File: src/rtl/fifo_wr_arbiter.sv
// Round-robin arbiter sharing one fifo write port, with bounded bursts per owner.
// Define FIFO_ARB_STATS_EN to add the saturating stall_cnt statistics output.
module fifo_wr_arbiter #(
  parameter int NUM_REQ    = 4,
  parameter int DATA_WIDTH = 8,
  parameter int MAX_BURST  = 4
) (
  input  logic                          clk,
  input  logic                          rst,
  input  logic [NUM_REQ-1:0]            req,
  input  logic [NUM_REQ*DATA_WIDTH-1:0] wdata,
  output logic [NUM_REQ-1:0]            gnt,
  output logic                          fifo_wr_en,
  output logic [DATA_WIDTH-1:0]         fifo_data_in,
  input  logic                          fifo_full
`ifdef FIFO_ARB_STATS_EN
  ,
  output logic [15:0]                   stall_cnt
`endif
);

  // state   | meaning
  // IDLE    | no burst in progress; next grant comes from the round-robin scan
  // BURST   | owner holds the port until it drops req or uses MAX_BURST writes
  localparam int PW = (NUM_REQ > 1) ? $clog2(NUM_REQ) : 1;
  localparam int CW = $clog2(MAX_BURST + 1);
  localparam logic [PW-1:0] LAST_IDX = PW'(NUM_REQ - 1);
  localparam logic [CW-1:0] CNT_MAX  = CW'(MAX_BURST);

  typedef enum logic {IDLE, BURST} state_t;

  state_t        state;
  logic [PW-1:0] rr_ptr;
  logic [PW-1:0] owner;
  logic [CW-1:0] burst_cnt;

  logic          cont;
  logic          has_cand;
  logic [PW-1:0] cand;
  logic          grant;

  always_comb begin : scan
    int idx;
    idx      = 0;
    cont     = (state == BURST) && req[owner] && (burst_cnt < CNT_MAX);
    has_cand = cont;
    cand     = owner;
    if (!cont) begin
      for (int k = 0; k < NUM_REQ; k++) begin
        idx = int'(rr_ptr) + k;
        if (idx >= NUM_REQ) idx = idx - NUM_REQ;
        if (!has_cand && req[idx]) begin
          has_cand = 1'b1;
          cand     = PW'(idx);
        end
      end
    end
  end

  // rst gates the outputs directly so nothing reaches the fifo while reset is high
  assign grant        = has_cand && !fifo_full && !rst;
  assign gnt          = grant ? ({{(NUM_REQ-1){1'b0}}, 1'b1} << cand) : '0;
  assign fifo_wr_en   = grant;
  assign fifo_data_in = grant ? wdata[int'(cand)*DATA_WIDTH +: DATA_WIDTH] : '0;

  always_ff @(posedge clk or posedge rst) begin
    if (rst) begin
      state     <= IDLE;
      rr_ptr    <= '0;
      owner     <= '0;
      burst_cnt <= '0;
    end else if (grant) begin
      state <= BURST;
      if (cont) begin
        burst_cnt <= burst_cnt + CW'(1);
      end else begin
        owner     <= cand;
        burst_cnt <= CW'(1);
        rr_ptr    <= (cand == LAST_IDX) ? '0 : cand + PW'(1);
      end
    end else if (req == '0) begin
      state     <= IDLE;
      burst_cnt <= '0;
    end
    // full with a pending candidate: everything holds so the burst resumes intact
  end

`ifdef FIFO_ARB_STATS_EN
  always_ff @(posedge clk or posedge rst) begin
    if (rst) begin
      stall_cnt <= '0;
    end else if ((|req) && fifo_full && (stall_cnt != 16'hFFFF)) begin
      stall_cnt <= stall_cnt + 16'd1;
    end
  end
`endif

endmodule
File: config.mk
export PLATFORM = asap7
export DESIGN_NAME = fifo_wr_arbiter
export DESIGN_NICKNAME = d
export VERILOG_FILES = /design/src/rtl/fifo_wr_arbiter.sv
export SDC_FILE = /design/constraint.sdc
export NUM_CORES = 1
export LEC_CHECK = 0
export BUFFER_PORTS_ARGS = -buffer_cell BUFx2_ASAP7_75t_R
export CAP_MARGIN = 40
export CORE_MARGIN = 2
export CORE_UTILIZATION = 35
export CORNER = WC
export DETAILED_ROUTE_END_ITERATION = 7
export HOLD_SLACK_MARGIN = 3.0
export PLACE_DENSITY = 0.62
export SLEW_MARGIN = 40
export SYNTH_ARGS = -nofsm -noshare
export SYNTH_HDL_FRONTEND = slang
export SYNTH_SLANG_ARGS = --single-unit
export TNS_END_PERCENT = 20
File: constraint.sdc
# times in ps, capacitances in fF
create_clock -name clk -period 640 [get_ports clk]
set_input_delay 128 -clock clk [delete_from_list [all_inputs] [get_ports clk]]
set_output_delay 128 -clock clk [all_outputs]
set_load 5 [all_outputs]
== Word level (Yosys, flattened, before mapping) ==
Cells that the tools add are included.

* ROM bits: 0
* Memory bits (writable): 0
* Word-level logic and storage cells: 87
* Input port bits: 39
* Bits in latches: 0
* Register bits: 8
* Memories kept: 0
* Output and inout bits: 13

* Shift operators: 2
* Reduce and logical (&&, ||, !) cells: 17
* $add $sub $neg: 9
* Magnitude comparators: 10
* Eq/ne operators: 1
* Div/mod/pow operators: 0
* Bitwise logic cells: 1
* Muxes and demuxes: 43
* $mul: 0

{| class="wikitable"
|+ Operators with widths
! operator !! count
|-
| $mux W32 || 8
|-
| $lt A32 B4 Y1 const B || 4
|-
| $shiftx A32 B6 Y8 || 1
|-
| $mux W1 || 19
|-
| $mux W2 || 6
|-
| $sub A3 B3 Y4 const B || 3
|-
| $bmux W1 S2 || 5
|-
| $ge A3 B3 Y1 const B || 3
|-
| $mux W3 || 3
|-
| $logic_and A1 B1 Y1 || 8
|-
| $mux W8 || 1
|-
| $add A2 B2 Y3 const B || 2
|-
| $logic_not A1 Y1 || 6
|-
| $logic_not A4 Y1 || 1
|-
| $mux W4 || 1
|-
| $shl A1 B2 Y4 const A || 1
|-
| $sub A2 B3 Y4 const B || 1
|-
| $add A2 B1 Y3 const B || 1
|-
| $add A3 B1 Y3 const B || 1
|-
| $ge A2 B3 Y1 const B || 1
|-
| $lt A2 B3 Y1 const B || 1
|-
| $lt A3 B3 Y1 const B || 1
|-
| $add A2 B1 Y2 const B || 1
|-
| $eq A2 B2 Y1 const B || 1
|-
| 3 further kinds || 3
|}

== Depth between registers and ports, before layout ==
Gate-level depths: netlist (run 1).

* Depth after elaboration: 26
* Mapped depth: 11
* Mapped depth without buffers: 9

== Worst setup path before layout (run 1) ==
OpenSTA, ideal clock, no wires.

* Path type: in2out
* From: in req[0]
* To: out fifo_data_in[4]
* Arrival: 545.1 ps
* Path slack: -33.1 ps
* Required time: 512.0 ps
* Cell stages on the path: 11
* Path buffers: 2
* Path through: AND2x2 -> AO21x1 -> AO22x2 -> BUFx6f -> OA21x2 -> AND4x2 -> OR3x1 -> BUFx6f -> INVx8 -> AND2x4 -> AO22x2

* Word-level cells in the longest chain between the ends: 23
* Elaborated cells on any way between the ends: 41
* Those cells by class: shift: 1; mux: 28; reduce/logical: 12

{| class="wikitable"
|+ Ends and longest elaborated chain
! what !! RTL line !! text
|-
| start, declared || 10 || <nowiki>input logic [NUM_REQ-1:0] req,</nowiki>
|-
| $bmux W1 S2 || 45 || <nowiki>cont = (state == BURST) && req[owner] && (burst_cnt < CNT_MAX);</nowiki>
|-
| $mux W1 (not written as such) || 45 ||
|-
| $logic_and A1 B1 Y1 (2 in a row) || 45 ||
|-
| $logic_not A1 Y1 || 52 || <nowiki>if (!has_cand && req[idx]) begin</nowiki>
|-
| $logic_and A1 B1 Y1 || 52 ||
|-
| $mux W1 || 52 ||
|-
| $mux W1 || 48 || <nowiki>if (!cont) begin</nowiki>
|-
| $logic_not A1 Y1 || 52 ||
|-
| [... 6 more ...] || -- ||
|-
| $mux W1 || 48 ||
|-
| $logic_not A1 Y1 || 52 ||
|-
| $logic_and A1 B1 Y1 || 52 ||
|-
| $mux W1 || 52 ||
|-
| $mux W1 (*) || 48 ||
|-
| $logic_and A1 B1 Y1 (*) (2 in a row) || 61 || <nowiki>assign grant = has_cand && !fifo_full && !rst;</nowiki>
|-
| via fifo_wr_en || 13 || <nowiki>output logic fifo_wr_en,</nowiki>
|-
| $mux W8 (*) || 64 || <nowiki>assign fifo_data_in = grant ? wdata[int'(cand)*DATA_WIDTH +: DATA_WIDTH] : '0;</nowiki>
|-
| end, declared || 14 || <nowiki>output logic [DATA_WIDTH-1:0] fifo_data_in,</nowiki>
|}

The timed path passes the listed nets; every way through them passes the cells marked *. The select of a mux whose other input is x is not followed.

== Final worst setup path (run 1) ==
* From: reg rr_ptr[0]
* To: out fifo_data_in[4]

* Word-level cells in the longest chain between the ends: 24
* Elaborated cells on any way between the ends: 55
* Those cells by class: add/sub: 7; order compare: 4; shift: 1; mux: 34; reduce/logical: 9

{| class="wikitable"
|+ Ends and longest elaborated chain
! what !! RTL line !! text
|-
| start, declared || 33 || <nowiki>logic [PW-1:0] rr_ptr;</nowiki>
|-
| start signal, assigned || 79 || <nowiki>rr_ptr <= (cand == LAST_IDX) ? '0 : cand + PW'(1);</nowiki>
|-
| branches (longest 23 deep; another with $sub A2 B3 Y4) || -- ||
|-
| $mux W8 (*) || 64 ||
|}

Every way passes the cells marked *. The select of a mux whose other input is x is not followed.

==> qor.yml, run 1 <==
clock-sinks: 8
final_antenna_net_count: 0
dp_worst_setup_slack_ps: -80.8
drt-initial-drc-count: 59
ys.flop_type: "DFFASRHQNx1"
clockBufferDepth: 2
place_congestion: 0.530
worst_pin_slew_ps: 102
wl_m4_um: 48
ys_seq_area_frac: 0.162
grt-ovfl-total: 0
critPathMaxFanout: 7
final_layout_size_suffix_gt1_frac: 0.609
ys_ff_latch: 8
clk_latency_ps: 54
core_area_um2: 50.8
synth.avg_cell_area_um2: 0.114
grt_max_degree: 17
synth_cell_type_count: 36
io_pins: 52
grt_pass1_wl_um: 942
min_period_over_period: 1.15
reg2reg_depth: 12
viasPerCell: 6.24
max_freq_mhz: 1360
status: "complete, but fails checks"
maxCapViolations: 0
grt_util_all_layers: 0.0570
hold_depth: 1
postPlaceCellArea_um2: 26.9
min_period_ps: 735
layout.nets: 317
tns_ps: -1128
syn2layout_area_growth_pct: 59.4
yosys.area.top_type: "DFFASRHQNx1"
multi_input_area_um2: 14.6
fin_ws_ps: -95.0
hpwl_um: 467
rsz0062_at_grt: "true"
syn_area_um2: 18.7
m3_length_um: 275
relSlewSlack: 0.682
io_buffers: 51
start_util: 0.367
synth_top_area_frac: 0.162
clk_pin_slew_ps: 24
skew_ps: 4.20
cts_tree: "done"
hold_class: "register to register"
vias: 2048
yosysWarnings: 1
worstPathArrival_ps: 607
required_ps: 512
cts_root_buf: "BUFx2"
critPathKind: "register to output pin"
violations: "setup timing"
cts_hold_buf: 0
die_area_um2: 128
dr.pass1.iters: 3
antennaDiodeCount: 0
startpoint_type: "register"
finalSetupViolations: 13
drc: 0
grt_pass1_vias: 1883
wl_um: 601
async_flop_share: 1.00
finalHoldViolCount: 0
final_max_slew_viol_count: 0
wl_per_cell_um: 1.83
synthCells: 164
fillCellCount: 311
num_rows: 26
ys_top_cells_by_area: "DFFASRHQNx1, AO21x1, AND3x1, AO22x2, OA21x2"
design_area_um2: 29.7
ctsHtreeMaxLevel: 1
die-width_um: 11.3
wl_m2_um: 239
register_area_um2: 3.03
cts_buffers: 3
cp-end-kind: "output pin"
die_y_um: 11.3
-- critical path, cell delays in order (launching register included) --
cell         delay (ps)
DFFASRHQNx1         101
BUFx6f               44
BUFx2                42
INVx1                21
AND4x1               46
OA211x2              43
NOR2x1               19
OA211x2              60
AO211x2              57
AND2x4               46
AO22x2               44
BUFx6f               30
-- routing by layer --
metal | vias to the layer above | GRT usage | share of wire
M3 | 132 | 0.110 | 0.46
M5 | 0 | 0.0224 | 0.063
M1 | 820 | - | -
M7 | - | 0 | 0
M4 | 31 | 0.0125 | 0.080
M6 | 0 | 0 | 0
M2 | 1065 | 0.131 | 0.40
-- cells by family (layout without fill, tap and decap cells) --
| kind of cell | count (synthesis) | in the layout | synth area share |
|---|---|---|---|
| XOR/XNOR | 1 | 1 | 0.00938 |
| other | 1 | 8 | 0.00234 |
| AND/OR/NAND/NOR | 65 | 69 | 0.327 |
| buffers and inverters | 24 | 125 | 0.0953 |
| flip-flops | 8 | 8 | 0.162 |
| AO/OA/AOI/OAI | 65 | 65 | 0.403 |
-- registers in the layout, summed over array words and instances (netlist names) --
signal / count
rr_ptr: 2
burst_cnt: 3
owner: 2
state: 1
-- layout by cell type, fill, tap and decap left out, drive strengths merged, types with 3 or more instances in the layout --
master / count
OAI21: 4
AND2: 12
NOR2: 9
OR2: 3
OA211: 7
TIEHI: 8
OR4: 3
DFFASRHQN: 8
AND3: 21
AND4: 5
INV: 14
AOI22: 3
NAND2: 11
OR3: 5
BUF: 111
AO21: 24
AO22: 10
OA21: 9
-- worst paths after layout --
check	start	end	slack, ps
min	burst_cnt[1]$_DFFE_PP0P_	burst_cnt[1]$_DFFE_PP0P_	94
min in group asynchronous	rst	burst_cnt[2]$_DFFE_PP0P_	97
max in group asynchronous	rst	owner[0]$_DFFE_PP0P_	510
max	rr_ptr[0]$_DFFE_PP0P_	fifo_data_in[4]	-95
min reg2reg	burst_cnt[1]$_DFFE_PP0P_	burst_cnt[1]$_DFFE_PP0P_	94
max reg2reg	rr_ptr[0]$_DFFE_PP0P_	rr_ptr[1]$_DFFE_PP0P_	42
-- synthesized netlist by cell type (2+ instances only) --
| cell | count |
|---|---|
| AND3x1 | 21 |
| BUFx2 | 2 |
| AND2x4 | 2 |
| AND4x1 | 4 |
| DFFASRHQNx1 | 8 |
| AOI21x1 | 2 |
| BUFx6f | 3 |
| AO22x2 | 9 |
| AOI22x1 | 3 |
| NAND2x2 | 2 |
| OR3x1 | 5 |
| OA211x2 | 7 |
| OR4x1 | 3 |
| NOR2x1 | 7 |
| OAI21x1 | 4 |
| NAND2x1 | 7 |
| OR2x2 | 3 |
| AND2x2 | 9 |
| OA21x2 | 9 |
| AO21x1 | 24 |
| INVx1 | 12 |
| BUFx3 | 4 |
-- stage by stage --
step	std cells	utilization	hold WS, ps
5_1_grt	328	0.586	96.5
6_report	328	0.586	94.1
3_3_place_gp	311	0.530	91.7
4_1_cts	326	0.578	93.0
3_5_place_dp	311	0.530	93.1
2_1_floorplan	171	-	79.6
-- final cells by class --
| type | instances | area share |
|---|---|---|
| inverter | 14 | 0.0245 |
| sequential | 8 | 0.102 |
| tie | 8 | 0.0118 |
| timing repair buffer | 108 | 0.312 |
| clock buffer | 3 | 0.00735 |
| multi-input combinational | 135 | 0.491 |
| tap | 52 | 0.0510 |
-- timing repair --
action	4_1_cts	5_1_grt
setup buffers	7	1
cloned	5	1
endpoints found under the setup margin	13	13
resized for setup	43	6
pin swaps	12	7
Power of run 1 is not shown: default switching activity piles up to over one toggle a cycle in this logic, so the estimate is an artifact.
==> run 2: changes to the inputs <==
- CORE_UTILIZATION: 35 -> 39
- PLACE_DENSITY: 0.62 -> 0.68
==> qor.yml, run 2 (synthesized netlist as in run 1, its figures left out) <==
hold_class: "register to register"
antennaDiodeCount: 0  # unchanged
path_buf_inv: 2  # -2
grt_pass1_wl_um: 831  # -12%
io_pins: 52  # unchanged
status: "complete, but fails checks"
grt_max_degree: 17  # unchanged
top_register: "burst_cnt"
path_delay_family: "compound AO/OA/AOI/OAI gates"
violations: "setup timing"
critPathMaxFanout: 10  # +3
cp-end-kind: "output pin"
skew_ps: 3.07  # -1.14 ps
cp-startpoint: "owner[0]$_DFFE_PP0P_"
cts_root_buf: "BUFx2"
die_area_um2: 119  # -6.7%
ctsHtreeMaxLevel: 1  # unchanged
layout_common_cells: "BUFx2, AO21x1, AND3x1"
wl_per_cell_um: 1.72  # -6.3%
clk_latency_ps: 54  # about the same
io_buffers: 51  # unchanged
cp_slowest_stage_delay_ps: 111  # +10 ps
layout_commonest_cell: "BUFx2"
grt-ovfl-total: 0  # unchanged
crit_path_frequent_cell: "AO22x2"
num_rows: 25  # -3.8%
max_freq_mhz: 1390  # +1.9%
finalSetupViolations: 13  # unchanged
worst_pin_slew_ps: 94.9  # -6.75 ps
final_antenna_net_count: 0  # unchanged
fin_ws_ps: -81.3  # +13.7 ps
postPlaceCellArea_um2: 27.0  # +0.16%
min_period_over_period: 1.13  # -0.0213
cp_cell_sequence: "AND2x4 -> AO21x1 -> AO22x2 -> BUFx3 -> OR2x2 -> AOI221x1 -> AO211x2 -> NOR2x2 -> AO22x2 -> BUFx6f"
min_period_ps: 721  # -13.7 ps
largest_reg_flops: 3  # unchanged
syn2layout_area_growth_pct: 53.9
clk_pin_slew_ps: 21  # -2 ps
layout.nets: 305  # -3.8%
cp_slowest_cell: "DFFASRHQNx1"
fillCellCount: 268  # -14%
rsz0062_at_grt: "true"
clock-sinks: 8  # unchanged
place_congestion: 0.551  # +3.9%
die-width_um: 10.9  # -3.4%
final_layout_size_suffix_gt1_frac: 0.583  # -0.0254
timing.rr.start: "owner[0]$_DFFE_PP0P_"
holdWs_ps: 92.1  # -2.08 ps
startpoint_type: "register"
wl_um: 539  # -10%
final_max_slew_viol_count: 0  # unchanged
relSlewSlack: 0.703  # +0.0211
maxCapViolations: 0  # unchanged
design_area_um2: 28.7  # -3.4%
drc: 0  # unchanged
cts_tree: "done"
hpwl_um: 458  # -1.9%
hold_start: "burst_cnt[1]$_DFFE_PP0P_"
clockBufferDepth: 2  # unchanged
critPathKind: "register to output pin"
reg_top3: "burst_cnt x3, owner x2, rr_ptr x2"
grt_pass1_vias: 1742  # -7.5%
core_area_um2: 46.3  # -8.9%
finalHoldViolCount: 0  # unchanged
grt_util_all_layers: 0.0520  # -0.00491
vias: 1967  # -4.0%
worstPathArrival_ps: 593  # -14 ps
register_area_um2: 3.03  # unchanged
die_y_um: 10.9  # -3.4%
multi_input_area_um2: 13.9  # -4.8%
cts_buffers: 3  # unchanged
required_ps: 512  # about the same
dr.pass1.iters: 3  # unchanged
start_util: 0.403  # +0.0358
viasPerCell: 6.26  # +0.33%
drt-initial-drc-count: 87  # +47%
==> run 2: cell types whose count changed in the layout (fill, tap and decap cells not counted), sizes merged <==
cell   change
AND2       -1
BUF        -8
NAND2      -2
NOR2       -1
==> run 2: stage by stage <==
| step | utilization | cells | setup WS (ps) | setup TNS (ps) |
|---|---|---|---|---|
| 4_1_cts | 0.607 | 312 | -81.2 | -960 |
| 5_1_grt | 0.620 | 314 | -94.3 | -1112 |
| 3_5_place_dp | 0.582 | 308 | -76.8 | -891 |
| 3_3_place_gp | 0.582 | 308 | -73.7 | -857 |
| 2_1_floorplan | - | 171 | -26.2 | -249 |
| 6_report | 0.620 | 314 | -81.3 | -946 |
==> run 2: final cells by class <==
cell class | instances | share of cell area
multi-input combinational | 131 | 0.484
inverter | 14 | 0.0254
clock buffer | 3 | 0.00761
tap | 50 | 0.0508
sequential | 8 | 0.106
timing repair buffer | 100 | 0.314
tie | 8 | 0.0122
==> run 2: final timing paths <==
kind	endpoint	slack, ps	cells after the start
max	fifo_data_in[4]	-81	10
min	burst_cnt[1]$_DFFE_PP0P_	92	1
max reg2reg	burst_cnt[2]$_DFFE_PP0P_	59	9
min reg2reg	burst_cnt[1]$_DFFE_PP0P_	92	1
max in group asynchronous	rr_ptr[1]$_DFFE_PP0P_	512	2
min in group asynchronous	burst_cnt[1]$_DFFE_PP0P_	98	2
==> run 2: worst reg2reg max path, delay by kind of cell, from the launching register on <==
kind | cells | stage delay (ps)
AO/OA/AOI/OAI | 3 | 142
buffers and inverters | 1 | 54
flip-flops | 1 | 111
AND/OR/NAND/NOR | 5 | 244
==> run 2: what timing repair did <==
action / CTS / global route
cloned: 1 / 0
setup buffers: 0 / 2
setup endpoints to repair: 13 / 13
hold buffers: 0 / 0
pin swaps: 17 / 2
resized for setup: 34 / 12
==> run 2: layer usage <==
metal  track usage  wire, µm  part of all wire
M5          0.0198        31             0.058
M6               0         0                 0
M4          0.0113        51             0.095
M7               0         0                 0
M2           0.118       203              0.38
M3           0.102       252              0.47
Power of run 2 is left out for the same reason.
==> run 3: changes to the inputs <==
- CORE_ASPECT_RATIO: unset -> 1.5
- TNS_END_PERCENT: 20 -> unset
==> qor.yml, run 3 (synthesized netlist as in run 1, its figures left out) <==
rsz0062_at_grt: "true"
final_antenna_net_count: 0  # unchanged
grt_util_all_layers: 0.0617  # +0.00961
cts_root_buf: "BUFx2"
reg_top3: "burst_cnt x3, owner x2, rr_ptr x2"
die_y_um: 12.5  # +14%
worst_pin_slew_ps: 108  # +12.9 ps
grt_max_degree: 11  # -6
cts_tree: "done"
hold_class: "register to register"
cp_slowest_stage_delay_ps: 93  # -19 ps
io_buffers: 51  # unchanged
antennaDiodeCount: 0  # unchanged
grt-ovfl-total: 0  # unchanged
cp_cell_sequence: "BUFx6f -> BUFx6f -> BUFx6f -> BUFx6f -> OR4x1 -> AND2x2 -> AO31x2 -> AOI22x1 -> BUFx3 -> AND3x1 -> AO21x1 -> AO22x2 -> BUFx6f"
core_area_um2: 45.1  # -2.7%
num_rows: 30  # +20%
viasPerCell: 6.09  # -2.8%
ctsHtreeMaxLevel: 1  # unchanged
grt_pass1_wl_um: 959  # +15%
clk_latency_ps: 56  # +2 ps
die_area_um2: 120  # +0.96%
place_congestion: 0.548  # -0.47%
cts_buffers: 3  # unchanged
syn2layout_area_growth_pct: 66.8
fillCellCount: 240  # -10%
largest_reg_flops: 3  # unchanged
min_period_ps: 737  # +16.2 ps
die-width_um: 9.65  # -12%
hpwl_um: 476  # +3.8%
stdcell_count: 338  # +7.6%
timing.rr.start: "rr_ptr[0]$_DFFE_PP0P_"
max_freq_mhz: 1360  # -2.2%
status: "complete, but fails checks"
placed_cells_incl_taps: 318  # +3.2%
m3_length_um: 313  # +24%
relSlewSlack: 0.663  # -0.0404
layout_common_cells: "BUFx2, BUFx6f, AO21x1"
io_pins: 52  # unchanged
critPathKind: "register to output pin"
dr.pass1.iters: 3  # unchanged
final_max_slew_viol_count: 0  # unchanged
top_register: "burst_cnt"
worstPathArrival_ps: 609  # +16 ps
clk_pin_slew_ps: 27  # +5 ps
wl_m2_um: 231  # +14%
cp_slowest_cell: "DFFASRHQNx1"
min_period_over_period: 1.15  # +0.0253
worst-r2r-setup-slack_ps: 42  # -18 ps
layout.nets: 319  # +4.6%
start_util: 0.414  # +0.0111
hold_start: "burst_cnt[1]$_DFFE_PP0P_"
clock-sinks: 8  # unchanged
cts_hold_buf: 0  # unchanged
violations: "setup timing"
clockBufferDepth: 2  # unchanged
finalHoldViolCount: 0  # unchanged
grt_pass1_vias: 1911  # +9.7%
wl_m4_um: 66  # +29%
finalSetupViolations: 13  # unchanged
fin_ws_ps: -97.5  # -16.2 ps
drc: 0  # unchanged
wl_um: 623  # +16%
skew_ps: 4.37  # +1.30 ps
crit_path_frequent_cell: "BUFx6f"
cp-startpoint: "rr_ptr[0]$_DFFE_PP0P_"
critPathMaxFanout: 8  # -2
startpoint_type: "register"
maxCapViolations: 0  # unchanged
wl_per_cell_um: 1.84  # +7.4%
vias: 2058  # +4.6%
cp-end-kind: "output pin"
layout_commonest_cell: "BUFx2"
final_layout_size_suffix_gt1_frac: 0.619  # +0.0354
drt-initial-drc-count: 48  # -45%
required_ps: 512  # about the same
==> run 3: area by class of cell <==
cell class	count	area [µm²]	share of cell area
Tap cell	60	1.75	0.0562
Multi-Input combinational cell	133	14.4	0.464
Clock buffer	3	0.219	0.00703
Inverter	14	0.744	0.0239
Tie cell	8	0.350	0.0112
Sequential cell	8	3.03	0.0974
Timing Repair Buffer	112	10.6	0.340
==> run 3: worst paths after layout <==
| check | endpoint | cells past startpoint |
|---|---|---|
| worst max-delay path | fifo_data_in[3] | 13 |
| worst min-delay path | burst_cnt[1]$_DFFE_PP0P_ | 1 |
| worst max register to register | burst_cnt[2]$_DFFE_PP0P_ | 11 |
| worst min register to register | burst_cnt[1]$_DFFE_PP0P_ | 1 |
| max in group asynchronous | owner[0]$_DFFE_PP0P_ | 2 |
| min in group asynchronous | burst_cnt[0]$_DFFE_PP0P_ | 2 |
==> run 3: through the flow <==
stage	worst slack (ps)	instance area [µm²]	util	TNS, ps	hold slack [ps]
final	-97.5	31.1	0.691	-1104	91.1
after global routing	-112	31.1	0.691	-1319	93.8
after CTS	-97.0	30.6	0.678	-1084	90.9
after detailed placement	-79.9	27.4	0.608	-922	90.2
after global placement	-79.7	27.4	0.608	-913	89.7
after floorplan	-26.1	19.2	-	-218	79.6
==> run 3: routing by layer <==
metal  part of all wire  GRT usage
M6                    0          0
M5                0.018    0.00782
M4                 0.11     0.0166
M3                 0.50      0.138
M7                    0          0
M2                 0.37      0.131
==> run 3: worst max-delay path: cells and delay by family (launching register included) <==
| kind | cells | cell delay (ps) |
|---|---|---|
| AO/OA/AOI/OAI | 4 | 132 |
| buffers and inverters | 6 | 200 |
| AND/OR/NAND/NOR | 3 | 126 |
| flip-flops | 1 | 93 |
==> run 3: timing repair <==
| action | CTS | global route |
|---|---|---|
| setup buffers | 10 | 2 |
| pin swaps | 24 | 28 |
| endpoints found under the setup margin | 13 | 13 |
| gates resized for setup | 61 | 12 |
| hold endpoints to repair | 0 | 0 |
| cloned | 5 | 0 |
Power of run 3 is left out for the same reason.
